$ cat src/rtl/vending_change_dispenser_if.sv
// Handshake bundle between the vending FSM / coin tubes and the change dispenser.
interface vending_change_dispenser_if #(parameter int AMT_W = 5);
    logic             CHG_REQ;
    logic [AMT_W-1:0] CHG_AMT;
    logic             COIN_ACK;
    logic             EMPTY1;
    logic             EMPTY2;
    logic             EMPTY5;
    logic [2:0]       COIN_CODE;
    logic             COIN_VLD;
    logic             BUSY;
    logic             DONE;
    logic [AMT_W-1:0] SHORT;
    logic [3:0]       COIN_CNT;
    logic             ERR;

    modport master (
        output CHG_REQ, CHG_AMT, COIN_ACK, EMPTY1, EMPTY2, EMPTY5,
        input  COIN_CODE, COIN_VLD, BUSY, DONE, SHORT, COIN_CNT, ERR
    );
    modport slave (
        input  CHG_REQ, CHG_AMT, COIN_ACK, EMPTY1, EMPTY2, EMPTY5,
        output COIN_CODE, COIN_VLD, BUSY, DONE, SHORT, COIN_CNT, ERR
    );
endinterface

$ cat src/rtl/vending_change_dispenser.sv
// Greedy coin-by-coin change ejector with empty-tube skipping, ack timeout and shortfall report.
module vending_change_dispenser #(
    parameter int AMT_W       = 5,
    parameter int GAP_CYCLES  = 2,
    parameter int ACK_TIMEOUT = 16
) (
    input  logic CLK,
    input  logic RST,
    vending_change_dispenser_if.slave bus
);
    localparam int TMR_W = $clog2(ACK_TIMEOUT + 1);
    localparam int GAP_W = (GAP_CYCLES > 0) ? $clog2(GAP_CYCLES + 1) : 1;

    typedef enum logic [2:0] {IDLE, SELECT, EJECT, GAP, FINISH} state_t;

    state_t           state_q, state_d;
    logic [AMT_W-1:0] rem_q, rem_d;
    logic [AMT_W-1:0] short_q, short_d;
    logic [2:0]       code_q, code_d;
    logic             vld_q, vld_d;
    logic [3:0]       cnt_q, cnt_d;
    logic             err_q, err_d;
    logic [TMR_W-1:0] tmr_q, tmr_d;
    logic [GAP_W-1:0] gap_q, gap_d;

    always_ff @(posedge CLK or negedge RST) begin
        if (!RST) begin
            state_q <= IDLE;
            rem_q   <= '0;
            short_q <= '0;
            code_q  <= '0;
            vld_q   <= 1'b0;
            cnt_q   <= '0;
            err_q   <= 1'b0;
            tmr_q   <= '0;
            gap_q   <= '0;
        end else begin
            state_q <= state_d;
            rem_q   <= rem_d;
            short_q <= short_d;
            code_q  <= code_d;
            vld_q   <= vld_d;
            cnt_q   <= cnt_d;
            err_q   <= err_d;
            tmr_q   <= tmr_d;
            gap_q   <= gap_d;
        end
    end

    always_comb begin
        state_d = state_q;
        rem_d   = rem_q;
        short_d = short_q;
        code_d  = code_q;
        vld_d   = vld_q;
        cnt_d   = cnt_q;
        err_d   = err_q;
        tmr_d   = tmr_q;
        gap_d   = gap_q;
        case (state_q)
            IDLE: begin
                if (bus.CHG_REQ) begin
                    rem_d   = bus.CHG_AMT;
                    short_d = '0;
                    cnt_d   = '0;
                    err_d   = 1'b0;
                    state_d = SELECT;
                end
            end
            SELECT: begin
                tmr_d = '0;
                if (rem_q >= AMT_W'(5) && !bus.EMPTY5) begin
                    code_d = 3'd5; vld_d = 1'b1; state_d = EJECT;
                end else if (rem_q >= AMT_W'(2) && !bus.EMPTY2) begin
                    code_d = 3'd2; vld_d = 1'b1; state_d = EJECT;
                end else if (rem_q >= AMT_W'(1) && !bus.EMPTY1) begin
                    code_d = 3'd1; vld_d = 1'b1; state_d = EJECT;
                end else begin
                    // Nothing left or no usable tube: whatever remains is the shortfall.
                    short_d = rem_q;
                    state_d = FINISH;
                end
            end
            EJECT: begin
                if (bus.COIN_ACK) begin
                    rem_d   = rem_q - AMT_W'(code_q);
                    cnt_d   = (cnt_q == 4'hF) ? cnt_q : cnt_q + 4'd1;
                    vld_d   = 1'b0;
                    code_d  = '0;
                    gap_d   = '0;
                    state_d = (GAP_CYCLES > 0) ? GAP : SELECT;
                end else if (tmr_q == TMR_W'(ACK_TIMEOUT - 1)) begin
                    // Unacked coin is not deducted from the shortfall.
                    err_d   = 1'b1;
                    vld_d   = 1'b0;
                    code_d  = '0;
                    short_d = rem_q;
                    state_d = FINISH;
                end else begin
                    tmr_d = tmr_q + TMR_W'(1);
                end
            end
            GAP: begin
                if (int'(gap_q) + 1 >= GAP_CYCLES) state_d = SELECT;
                else                               gap_d   = gap_q + GAP_W'(1);
            end
            FINISH:  state_d = IDLE;
            default: state_d = IDLE;
        endcase
    end

    assign bus.COIN_CODE = code_q;
    assign bus.COIN_VLD  = vld_q;
    assign bus.BUSY      = (state_q != IDLE);
    assign bus.DONE      = (state_q == FINISH);
    assign bus.SHORT     = short_q;
    assign bus.COIN_CNT  = cnt_q;
    assign bus.ERR       = err_q;
endmodule

$ cat src/flat_wrapper.sv
// flat-port wrapper written by rule: the top's interface ports become plain ports
module vending_change_dispenser_flat 
#(
    parameter int AMT_W       = 5,
    parameter int GAP_CYCLES  = 2,
    parameter int ACK_TIMEOUT = 16
)
  (CLK, RST, bus_CHG_REQ, bus_CHG_AMT, bus_COIN_ACK, bus_EMPTY1, bus_EMPTY2, bus_EMPTY5, bus_COIN_CODE, bus_COIN_VLD, bus_BUSY, bus_DONE, bus_SHORT, bus_COIN_CNT, bus_ERR);
  vending_change_dispenser_if #(.AMT_W(AMT_W)) bus_i ();
  input  logic CLK;
  input  logic RST;
  input wire logic [$bits(bus_i.CHG_REQ)-1:0] bus_CHG_REQ;
  input wire logic [$bits(bus_i.CHG_AMT)-1:0] bus_CHG_AMT;
  input wire logic [$bits(bus_i.COIN_ACK)-1:0] bus_COIN_ACK;
  input wire logic [$bits(bus_i.EMPTY1)-1:0] bus_EMPTY1;
  input wire logic [$bits(bus_i.EMPTY2)-1:0] bus_EMPTY2;
  input wire logic [$bits(bus_i.EMPTY5)-1:0] bus_EMPTY5;
  output wire logic [$bits(bus_i.COIN_CODE)-1:0] bus_COIN_CODE;
  output wire logic [$bits(bus_i.COIN_VLD)-1:0] bus_COIN_VLD;
  output wire logic [$bits(bus_i.BUSY)-1:0] bus_BUSY;
  output wire logic [$bits(bus_i.DONE)-1:0] bus_DONE;
  output wire logic [$bits(bus_i.SHORT)-1:0] bus_SHORT;
  output wire logic [$bits(bus_i.COIN_CNT)-1:0] bus_COIN_CNT;
  output wire logic [$bits(bus_i.ERR)-1:0] bus_ERR;
  assign bus_i.CHG_REQ = bus_CHG_REQ;
  assign bus_i.CHG_AMT = bus_CHG_AMT;
  assign bus_i.COIN_ACK = bus_COIN_ACK;
  assign bus_i.EMPTY1 = bus_EMPTY1;
  assign bus_i.EMPTY2 = bus_EMPTY2;
  assign bus_i.EMPTY5 = bus_EMPTY5;
  assign bus_COIN_CODE = bus_i.COIN_CODE;
  assign bus_COIN_VLD = bus_i.COIN_VLD;
  assign bus_BUSY = bus_i.BUSY;
  assign bus_DONE = bus_i.DONE;
  assign bus_SHORT = bus_i.SHORT;
  assign bus_COIN_CNT = bus_i.COIN_CNT;
  assign bus_ERR = bus_i.ERR;
  vending_change_dispenser #(.AMT_W(AMT_W), .GAP_CYCLES(GAP_CYCLES), .ACK_TIMEOUT(ACK_TIMEOUT)) u_core (.CLK(CLK), .RST(RST), .bus(bus_i));
endmodule
$ cat config.mk
export PLATFORM = ihp-sg13g2
export DESIGN_NAME = vending_change_dispenser_flat
export DESIGN_NICKNAME = d
export VERILOG_FILES = /design/src/rtl/vending_change_dispenser_if.sv /design/src/rtl/vending_change_dispenser.sv /design/src/flat_wrapper.sv
export SDC_FILE = /design/constraint.sdc
export NUM_CORES = 1
export LEC_CHECK = 0
export BUFFER_PORTS_ARGS = -buffer_cell sg13g2_buf_2
export CAP_MARGIN = 20
export CORE_MARGIN = 25
export CORE_UTILIZATION = 29
export DETAILED_ROUTE_END_ITERATION = 10
export SLEW_MARGIN = 20
export SYNTH_ARGS = -nofsm -noshare
export SYNTH_HDL_FRONTEND = slang
export SYNTH_SLANG_ARGS = --single-unit
export TNS_END_PERCENT = 5
$ cat constraint.sdc
create_clock -name CLK -period 1.82 [get_ports CLK]
set_clock_uncertainty 0.1 [all_clocks]
set_input_delay 0.364 -clock CLK [delete_from_list [all_inputs] [get_ports CLK]]
set_output_delay 0.364 -clock CLK [all_outputs]
set_load 0.01 [all_outputs]
==> flow_metrics.py, run 1 <==
metrics = {
    "clock_tree": {
        "postCtsSetupRepairBufs": 0,
        "clk_pin_slew_worst_paths_ps": 40,
        "cts.path.max_buffers": 2,
        "htree_levels": 3,
        "ctsResizeCount": 0,
        "cts_tree": "done",
        "postCtsHoldBufs": 0,
        "cts_num_sinks": 29,
        "root_buffer": "buf_4",
        "numCtsBuffers": 9,
        "clk_latency_ps": 220,
    },
    "synthesis": {
        "yosysWarnings": 1,
        "netlist.area_leader.share_pct": 47.7,
        "synthCells": 188,
        "synth_cell_types": 32,
        "synth_most_common_cell": "dfrbpq_1",
        "synth_seq_cells": 29,
        "synth_xor_area_share_pct": 1.46,
        "ys_top_cells_by_count": "dfrbpq_1 (29), o21ai_1 (22), nor2_1 (18)",
        "syn_area_um2": 2980,
        "syn-num-nets": 200,
        "syn-mean-instance-area_um2": 15.9,
        "ys_seq_area_share_pct": 47.7,
        "synthMuxAreaShare_pct": 4.26,
        "synth_compound_area_share_pct": 13.9,
        "yosys.area_share.simple_pct": 28.5,
        "synth_ff_type": "dfrbpq_1",
        "synth_comb_area_leader": "simple AND/OR/NAND/NOR gates",
        "synth_area_leaders": "dfrbpq_1 (48%), o21ai_1 (6.7%), nor2_1 (4.4%), mux2_1 (4.3%), nand3_1 (4.0%)",
        "yosysTopAreaCell": "dfrbpq_1",
    },
    "grt": {
        "grt_pass1_vias": 1510,
        "grt_usage_pct": 3.80,
        "grt_first_pass_wirelength_um": 9550,
        "grt_max_degree": 9,
        "grt-ovfl-total": 0,
        "antenna_found_initial": 0,
    },
    "floorplanning": {
        "boundaryPins": 28,
        "die_area_um2": 22900,
        "nWellTaps": 0,
        "rows": 26,
        "die_y_um": 151,
        "coreArea_um2": 9910,
        "die_w_um": 151,
        "start_util_pct": 30.1,
    },
    "placed_design": {
        "hpwl_um": 4910,
        "place_congestion": 0.490,
        "port_buffers": 27,
        "dp_cells": 221,
    },
    "sta": {
        "relSlewSlack_pct": 86.3,
        "period_needed_ps": 1460,
        "setup_violations": 0,
        "finalHoldViolCount": 0,
        "rsz0062_at_grt": "false",
        "period_share_pct": 80.5,
        "fin_tns_setup_ps": 0,
        "worst_slew_pin_slew_ps": 344,
        "slew_violations": 0,
        "max_freq_mhz": 683,
        "drv_fanout": 0,
    },
    "layout": {
        "areaGrowthSynthToFinish_pct": 13.9,
        "layout.nets": 244,
        "layoutNonFillerInstCount": 233,
        "fill_cells": 671,
        "multi_input_area_um2": 1440,
        "antenna_cells": 0,
        "regArea_um2": 1420,
        "drive_above_1_share_pct": 19.3,
    },
    "setup_path": {
        "regToRegEndpoint": "u_core.bus.SHORT[1]",
        "path_cells": "buf_1 -> nand2b_1 -> or2_1 -> o21ai_1 -> o21ai_1 -> mux2_1",
        "critical_path_class": "reg -> reg",
        "reg2reg_from": "u_core.state_q[1]",
        "cp_data_required_time_ps": 1820,
        "r2r_cells": 6,
        "worst_path_most_repeated_cell": "o21ai_1",
        "rrSetupSlack_ps": 360,
        "crit_buf_inv": 1,
        "cpMaxStageDelayCell": "dfrbpq_1",
        "path_delay_family": "compound AO/OA/AOI/OAI gates",
        "startpoint_type": "flop",
        "critPathMaxFanout": 8,
        "crit_path_max_incr_delay_ps": 260,
        "end_kind": "flop",
        "crit_arrival_ps": 1470,
    },
    "power": {
        "p_comb_share_pct": 35.2,
        "intPower_uw": 1780,
        "switching_share_pct": 31.7,
        "p_clk_share_pct": 13.1,
        "seqPwrFrac_pct": 51.7,
        "powerDensity_nw_per_um2": 770,
        "leakage_uw": 0.417,
        "peakVddDrop_uv": 9970,
        "switchingPower_uw": 828,
    },
    "detailed_routing": {
        "drt-initial-drc-count": 88,
        "finalWirelength_um": 6070,
        "dr.pass1.iters": 4,
        "vias": 1463,
        "drc_errors": 0,
        "routedWlPerCell_um": 26.0,
        "dr_wl_metal3_um": 2930,
        "drtAntennaViolNets": 0,
        "metal2_length_um": 2940,
        "drt-vias-per-instance": 6.28,
        "wl_metal4_um": 192,
    },
    "flow_run": {
        "drv_cap": 0,
    },
    "worst_hold_path": {
        "whs_endpoint": "u_core.tmr_q[4]",
        "holdPathStages": 1,
        "worstHoldStart": "u_core.tmr_q[4]",
        "hold_class": "reg -> reg",
    },
    "run_status": {
        "outcome": "completed",
    },
}
[power groups by stage]
stage | logic (µW) | clock network, µW | registers (µW)
final | 919 | 344 | 1350
after global placement | 904 | 0 | 1360
after detailed placement | 923 | 0 | 1360
after global routing | 1030 | 387 | 1380
after floorplan | 660 | 0 | 1320
after CTS | 926 | 357 | 1350
[metrics by stage]
stage / hold slack (ps) / util [%] / power, µW / setup slack [ps] / area (µm²)
floorplan: 159 / - / 1980 / 648 / 2980
global placement: 170 / 32.8 / 2260 / 429 / 3250
detailed placement: 174 / 32.8 / 2280 / 378 / 3250
CTS: 186 / 34.3 / 2640 / 376 / 3400
global route: 199 / 34.3 / 2800 / 251 / 3400
finish: 186 / 34.3 / 2610 / 355 / 3400
[registers in the layout, summed over array words and instances, names as in the netlist]
signal / flops
u_core.bus.COIN_CNT: 4
u_core.bus.COIN_CODE: 3
u_core.bus.COIN_VLD: 1
u_core.bus.ERR: 1
u_core.bus.SHORT: 5
u_core.gap_q: 2
u_core.rem_q: 5
u_core.state_q: 3
u_core.tmr_q: 5
[placed cells by master (no fill, tap or decap), drive strengths merged]
master / synthesis / final
and3: 2 / 2
nand2b: 9 / 9
and2: 9 / 9
a21oi: 12 / 12
a22oi: 4 / 4
xnor2: 3 / 3
dfrbpq: 29 / 29
buf: 7 / 49
mux2: 7 / 7
nor4: 1 / 1
nand2: 9 / 9
nor2: 18 / 18
a21o: 3 / 3
or2: 5 / 5
or4: 4 / 4
nand3: 13 / 13
o21ai: 22 / 22
nor3: 8 / 8
nand4: 3 / 3
inv: 10 / 13
nor2b: 6 / 6
a221oi: 1 / 1
and4: 1 / 1
or3: 2 / 2
[cell families (layout without fill, tap and decap cells)]
kind of cell	after synthesis	after routing
buffers and inverters	17	62
flip-flops	29	29
multiplexers	7	7
AND/OR/NAND/NOR	90	90
AO/OA/AOI/OAI	42	42
XOR/XNOR	3	3
[worst max path at each step]
stage / startpoint / endpoint / slack [ps] / depth (start not counted)
global placement: bus_COIN_ACK / u_core.bus.SHORT[0] / 430 / 6
finish: u_core.state_q[1] / u_core.bus.SHORT[1] / 360 / 6
floorplan: bus_COIN_ACK / u_core.bus.SHORT[0] / 650 / 6
global route: u_core.state_q[1] / u_core.bus.SHORT[1] / 250 / 6
detailed placement: bus_COIN_ACK / u_core.bus.SHORT[1] / 380 / 6
CTS: u_core.state_q[1] / u_core.bus.SHORT[1] / 380 / 6
[layout make-up]
type / count / area share [%]
Clock inverter: 3 / 0.481
Timing Repair Buffer: 40 / 9.99
Sequential cell: 29 / 41.8
Clock buffer: 9 / 3.85
Inverter: 10 / 1.60
Multi-Input combinational cell: 142 / 42.3
[per-layer routing]
layer | share of wire, % | vias up | GRT usage [%]
Metal5 | 0 | - | 0
Metal4 | 3.2 | 0 | 0
Metal3 | 48 | 31 | 6.57
Metal2 | 49 | 659 | 8.85
Metal1 | - | 773 | -
No activity file was read; power rests on OpenSTA's default activity.
==> run 2, diff against run 1 <==
- ABC_AREA: not set -> 1
- clock period: 1.82 -> 1.4 ns (I/O delays scaled with it)
==> flow_metrics.py, run 2 <==
metrics = {
    "run_status": {
        "outcome": "completed",
    },
    "setup_path": {
        "crit_path_max_incr_delay_ps": 200,
        "critical_path_class": "reg -> reg",
        "rrSetupSlack_ps": 180,
        "crit_arrival_ps": 1230,
        "startpoint_type": "flop",
        "path_cells": "nor3_1 -> nand2_1 -> nand2b_1 -> nand3_1 -> nand2_2 -> buf_1 -> nand3_1 -> nand2_1",
        "path_delay_family": "simple AND/OR/NAND/NOR gates",
        "cp_data_required_time_ps": 1400,
        "crit_buf_inv": 1,
        "end_kind": "flop",
        "cpMaxStageDelayCell": "dfrbpq_1",
        "critPathMaxFanout": 6,
    },
    "floorplanning": {
        "die_w_um": 149,
        "boundaryPins": 28,
        "coreArea_um2": 9250,
        "start_util_pct": 30.4,
        "die_area_um2": 22100,
        "die_y_um": 149,
        "rows": 25,
        "nWellTaps": 0,
    },
    "clock_tree": {
        "clk_latency_ps": 230,
        "postCtsHoldBufs": 0,
        "ctsResizeCount": 0,
        "cts_tree": "done",
        "htree_levels": 3,
        "clk_pin_slew_worst_paths_ps": 40,
        "cts_num_sinks": 29,
        "numCtsBuffers": 9,
        "postCtsSetupRepairBufs": 0,
        "root_buffer": "buf_4",
        "cts.path.max_buffers": 2,
    },
    "layout": {
        "layout.nets": 257,
        "areaGrowthSynthToFinish_pct": 16.9,
        "drive_above_1_share_pct": 20.3,
        "design_area_um2": 3290,
        "final_common_cell": "nand2_1",
        "antenna_cells": 0,
        "final_cell_mix": "nand2_1 (42), buf_2 (29), dfrbpq_1 (29)",
    },
    "grt": {
        "metal2_usage_pct": 8.13,
        "grt_first_pass_wirelength_um": 8640,
        "grt_use_metal4_pct": 0,
        "grt-ovfl-total": 0,
        "antenna_found_initial": 0,
        "grt_max_degree": 9,
        "grt_pass1_vias": 1408,
        "grt_util_metal3_pct": 6.55,
        "grt_usage_pct": 3.63,
        "busiest_layer": "Metal2",
    },
    "power": {
        "peakVddDrop_uv": 4740,
        "leakage_uw": 0.383,
        "powerDensity_nw_per_um2": 999,
    },
    "sta": {
        "slew_violations": 0,
        "setup_violations": 0,
        "period_share_pct": 87.2,
        "rsz0062_at_grt": "false",
        "whs_ps": 159,
        "period_needed_ps": 1220,
        "worst_slew_pin_slew_ps": 173,
        "drv_fanout": 0,
        "finalHoldViolCount": 0,
        "fin_tns_setup_ps": 0,
        "timing.final.ws_setup_ps": 180,
        "relSlewSlack_pct": 93.1,
        "max_freq_mhz": 819,
    },
    "detailed_routing": {
        "drt-vias-per-instance": 5.44,
        "routedWlPerCell_um": 22.2,
        "dr.pass1.iters": 4,
        "wl_metal4_um": 13,
        "metal2_length_um": 2770,
        "dr_wl_metal3_um": 2680,
        "vias": 1339,
        "drc_errors": 0,
        "drt-initial-drc-count": 66,
        "finalWirelength_um": 5470,
        "drtAntennaViolNets": 0,
    },
    "synthesis": {
        "syn_area_um2": 2810,
        "synth_area_leaders": "dfrbpq_1 (50%), nand2_1 (11%), a21oi_1 (6.1%), nor2_1 (5.9%), nand3_1 (5.8%)",
        "synth_ff_type": "dfrbpq_1",
        "ys_top_cells_by_count": "nand2_1 (43), dfrbpq_1 (29), nor2_1 (23)",
        "synth_cell_types": 20,
        "synth_seq_cells": 29,
        "yosysTopAreaCell": "dfrbpq_1",
        "synth_most_common_cell": "nand2_1",
        "synthCells": 197,
        "yosysWarnings": 1,
        "ys_seq_area_share_pct": 50.5,
        "syn-mean-instance-area_um2": 14.3,
        "netlist.area_leader.share_pct": 50.5,
        "syn-num-nets": 209,
    },
    "placed_design": {
        "place_ws_ps": 135,
        "place_congestion": 0.500,
        "hpwl_um": 4400,
        "placed_cell_area_um2": 3140,
        "port_buffers": 27,
    },
    "flow_run": {
        "drv_cap": 0,
    },
    "worst_hold_path": {
        "hold_class": "in -> reg",
    },
}
[run 2: tightest hold or removal path: stages]
cell     delay [ps]
buf_2            60
a21oi_1          60
o21ai_1          50
[run 2: area by class of cell]
| cell class | count | area (µm²) |
|---|---|---|
| Multi-Input combinational cell | 146 | 1260 |
| Clock buffer | 9 | 131 |
| Sequential cell | 29 | 1420 |
| Inverter | 22 | 138 |
| Timing Repair Buffer | 37 | 321 |
| Clock inverter | 3 | 16.3 |
| Fill cell | 626 | 5960 |
[run 2: through the flow]
stage          util (%)  power (µW)  std cells
4_1_cts            35.5        3310        246
6_report           35.5        3290        246
3_5_place_dp       33.9        2850        234
2_1_floorplan         -        2460        197
5_1_grt            35.5        3550        246
3_3_place_gp       33.9        2840        234
[run 2: metal layers]
metal	share of wire [%]	vias to the layer above
Metal5	0	-
Metal2	51	574
Metal1	-	759
Metal3	49	6
Metal4	0.24	0
[run 2: cell families after synthesis]
logic type / synth area share (%)
simple gates: 32.8
buf+inv: 4.90
flops: 50.5
compound gates: 10.8
xor+xnor: 1.03
[run 2: where the power goes]
group          switching (µW)  internal (µW)
clock network             215            241
logic                     716            452
registers                 130           1530
[run 2: final timing paths]
kind                                 start                endpoint  cells after the start
max                        u_core.rem_q[3]     u_core.bus.SHORT[4]                      8
min                         bus_CHG_AMT[0]         u_core.rem_q[0]                      3
max reg2reg                u_core.rem_q[3]     u_core.bus.SHORT[4]                      8
min reg2reg                u_core.gap_q[1]         u_core.gap_q[1]                      2
max in group asynchronous              RST  u_core.bus.COIN_CNT[3]                      2
min in group asynchronous              RST         u_core.tmr_q[4]                      1
==> run 3, diff against run 2 <==
- PLACE_DENSITY: not set -> 0.57
==> flow_metrics.py, run 3 (synthesis gave the netlist of run 2 again) <==
metrics = {
    "floorplanning": {
        "coreArea_um2": 9250,
        "rows": 25,
        "boundaryPins": 28,
        "die_w_um": 149,
        "nWellTaps": 0,
        "start_util_pct": 30.4,
        "die_y_um": 149,
        "die_area_um2": 22100,
    },
    "detailed_routing": {
        "dr.pass1.iters": 4,
        "drt-initial-drc-count": 62,
        "drtAntennaViolNets": 0,
        "vias": 1353,
        "routedWlPerCell_um": 22.9,
        "finalWirelength_um": 5660,
        "drc_errors": 0,
        "drt-vias-per-instance": 5.48,
    },
    "grt": {
        "grt_usage_pct": 3.70,
        "busiest_layer": "Metal2",
        "metal2_usage_pct": 8.30,
        "antenna_found_initial": 0,
        "grt_max_degree": 9,
        "grt_util_metal3_pct": 6.66,
        "grt_first_pass_wirelength_um": 8580,
        "grt-ovfl-total": 0,
        "grt_pass1_vias": 1397,
        "grt_use_metal4_pct": 0,
    },
    "layout": {
        "final_util_pct": 35.7,
        "antenna_cells": 0,
        "final_common_cell": "nand2_1",
        "areaGrowthSynthToFinish_pct": 17.3,
        "final_cell_mix": "nand2_1 (42), dfrbpq_1 (29), buf_2 (27)",
        "drive_above_1_share_pct": 19.8,
        "fill_cells": 636,
        "layout.nets": 258,
    },
    "sta": {
        "rsz0062_at_grt": "false",
        "finalHoldViolCount": 0,
        "whs_ps": 164,
        "slew_violations": 0,
        "relSlewSlack_pct": 92.5,
        "max_freq_mhz": 800,
        "period_needed_ps": 1250,
        "fin_tns_setup_ps": 0,
        "timing.final.ws_setup_ps": 150,
        "setup_violations": 0,
        "drv_fanout": 0,
        "period_share_pct": 89.3,
        "worst_slew_pin_slew_ps": 188,
    },
    "clock_tree": {
        "htree_levels": 3,
        "numCtsBuffers": 9,
        "cts.path.max_buffers": 2,
        "root_buffer": "buf_4",
        "postCtsHoldBufs": 0,
        "cts_tree": "done",
        "cts_num_sinks": 29,
        "clk_pin_slew_worst_paths_ps": 40,
        "clk_latency_ps": 220,
    },
    "run_status": {
        "outcome": "completed",
    },
    "setup_path": {
        "worst_path_most_repeated_cell": "nand3_1",
        "critPathMaxFanout": 5,
        "path_cells": "nand3_1 -> nor2_1 -> nand3_1 -> a21oi_2 -> buf_1 -> nand3_1 -> nand2_1",
        "cp_data_required_time_ps": 1410,
        "critical_path_class": "reg -> reg",
        "end_kind": "flop",
        "startpoint_type": "flop",
        "crit_path_max_incr_delay_ps": 190,
        "crit_arrival_ps": 1260,
        "cpMaxStageDelayCell": "dfrbpq_1",
    },
    "power": {
        "peakVddDrop_uv": 7610,
        "leakage_uw": 0.379,
        "powerDensity_nw_per_um2": 1000,
    },
    "placed_design": {
        "place_ws_ps": 76.8,
        "port_buffers": 27,
        "place_congestion": 0.499,
        "hpwl_um": 4530,
    },
    "flow_run": {
        "drv_cap": 0,
    },
    "worst_hold_path": {
        "hold_class": "in -> reg",
    },
}
run 3: metal layers:
metal   wire, µm  part of all wire [%]
Metal4        18                  0.32
Metal5         0                     0
Metal3      2720                    48
Metal2      2920                    52
run 3: worst max-delay path, delay by kind of cell, from the launching register on:
kind / cells / cell delay (ps)
flip-flops: 1 / 190
buffers and inverters: 1 / 130
AND/OR/NAND/NOR: 5 / 600
AO/OA/AOI/OAI: 1 / 110
run 3: final timing paths:
path | from | endpoint | slack [ps] | cells past startpoint
max in group asynchronous | RST | u_core.bus.COIN_CODE[0] | 770 | 2
min in group asynchronous | RST | u_core.bus.SHORT[3] | 330 | 2
worst min-delay path | bus_CHG_AMT[1] | u_core.rem_q[1] | 160 | 3
worst max register to register | u_core.tmr_q[1] | u_core.bus.SHORT[2] | 150 | 7
worst min register to register | u_core.gap_q[1] | u_core.gap_q[1] | 180 | 2
worst max-delay path | u_core.tmr_q[1] | u_core.bus.SHORT[2] | 150 | 7
run 3: layout make-up:
type                            count  area [µm²]  area share [%]
Sequential cell                    29        1420            43.0
Clock inverter                      3        16.3           0.495
Clock buffer                        9         131            3.96
Inverter                           22         138            4.18
Timing Repair Buffer               38         325            9.84
Multi-Input combinational cell    146        1270            38.5
run 3: metrics by stage:
stage	power, µW	area [µm²]	std cells
after floorplan	2460	2810	197
after global placement	2860	3140	235
after detailed placement	2860	3140	235
after CTS	3320	3290	247
after global routing	3550	3300	247
final	3300	3300	247
run 3: power breakdown:
group	switching (µW)	total [µW]	internal, µW
Clock	209	450	241
Combinational	724	1180	455
Sequential	141	1670	1530
Total	1070	3300	2230
run 3: what timing repair did:
action / 4_1_cts / 5_1_grt
setup endpoints to repair: 0 / 9
gates resized for setup: 0 / 3
setup buffers: 0 / 0
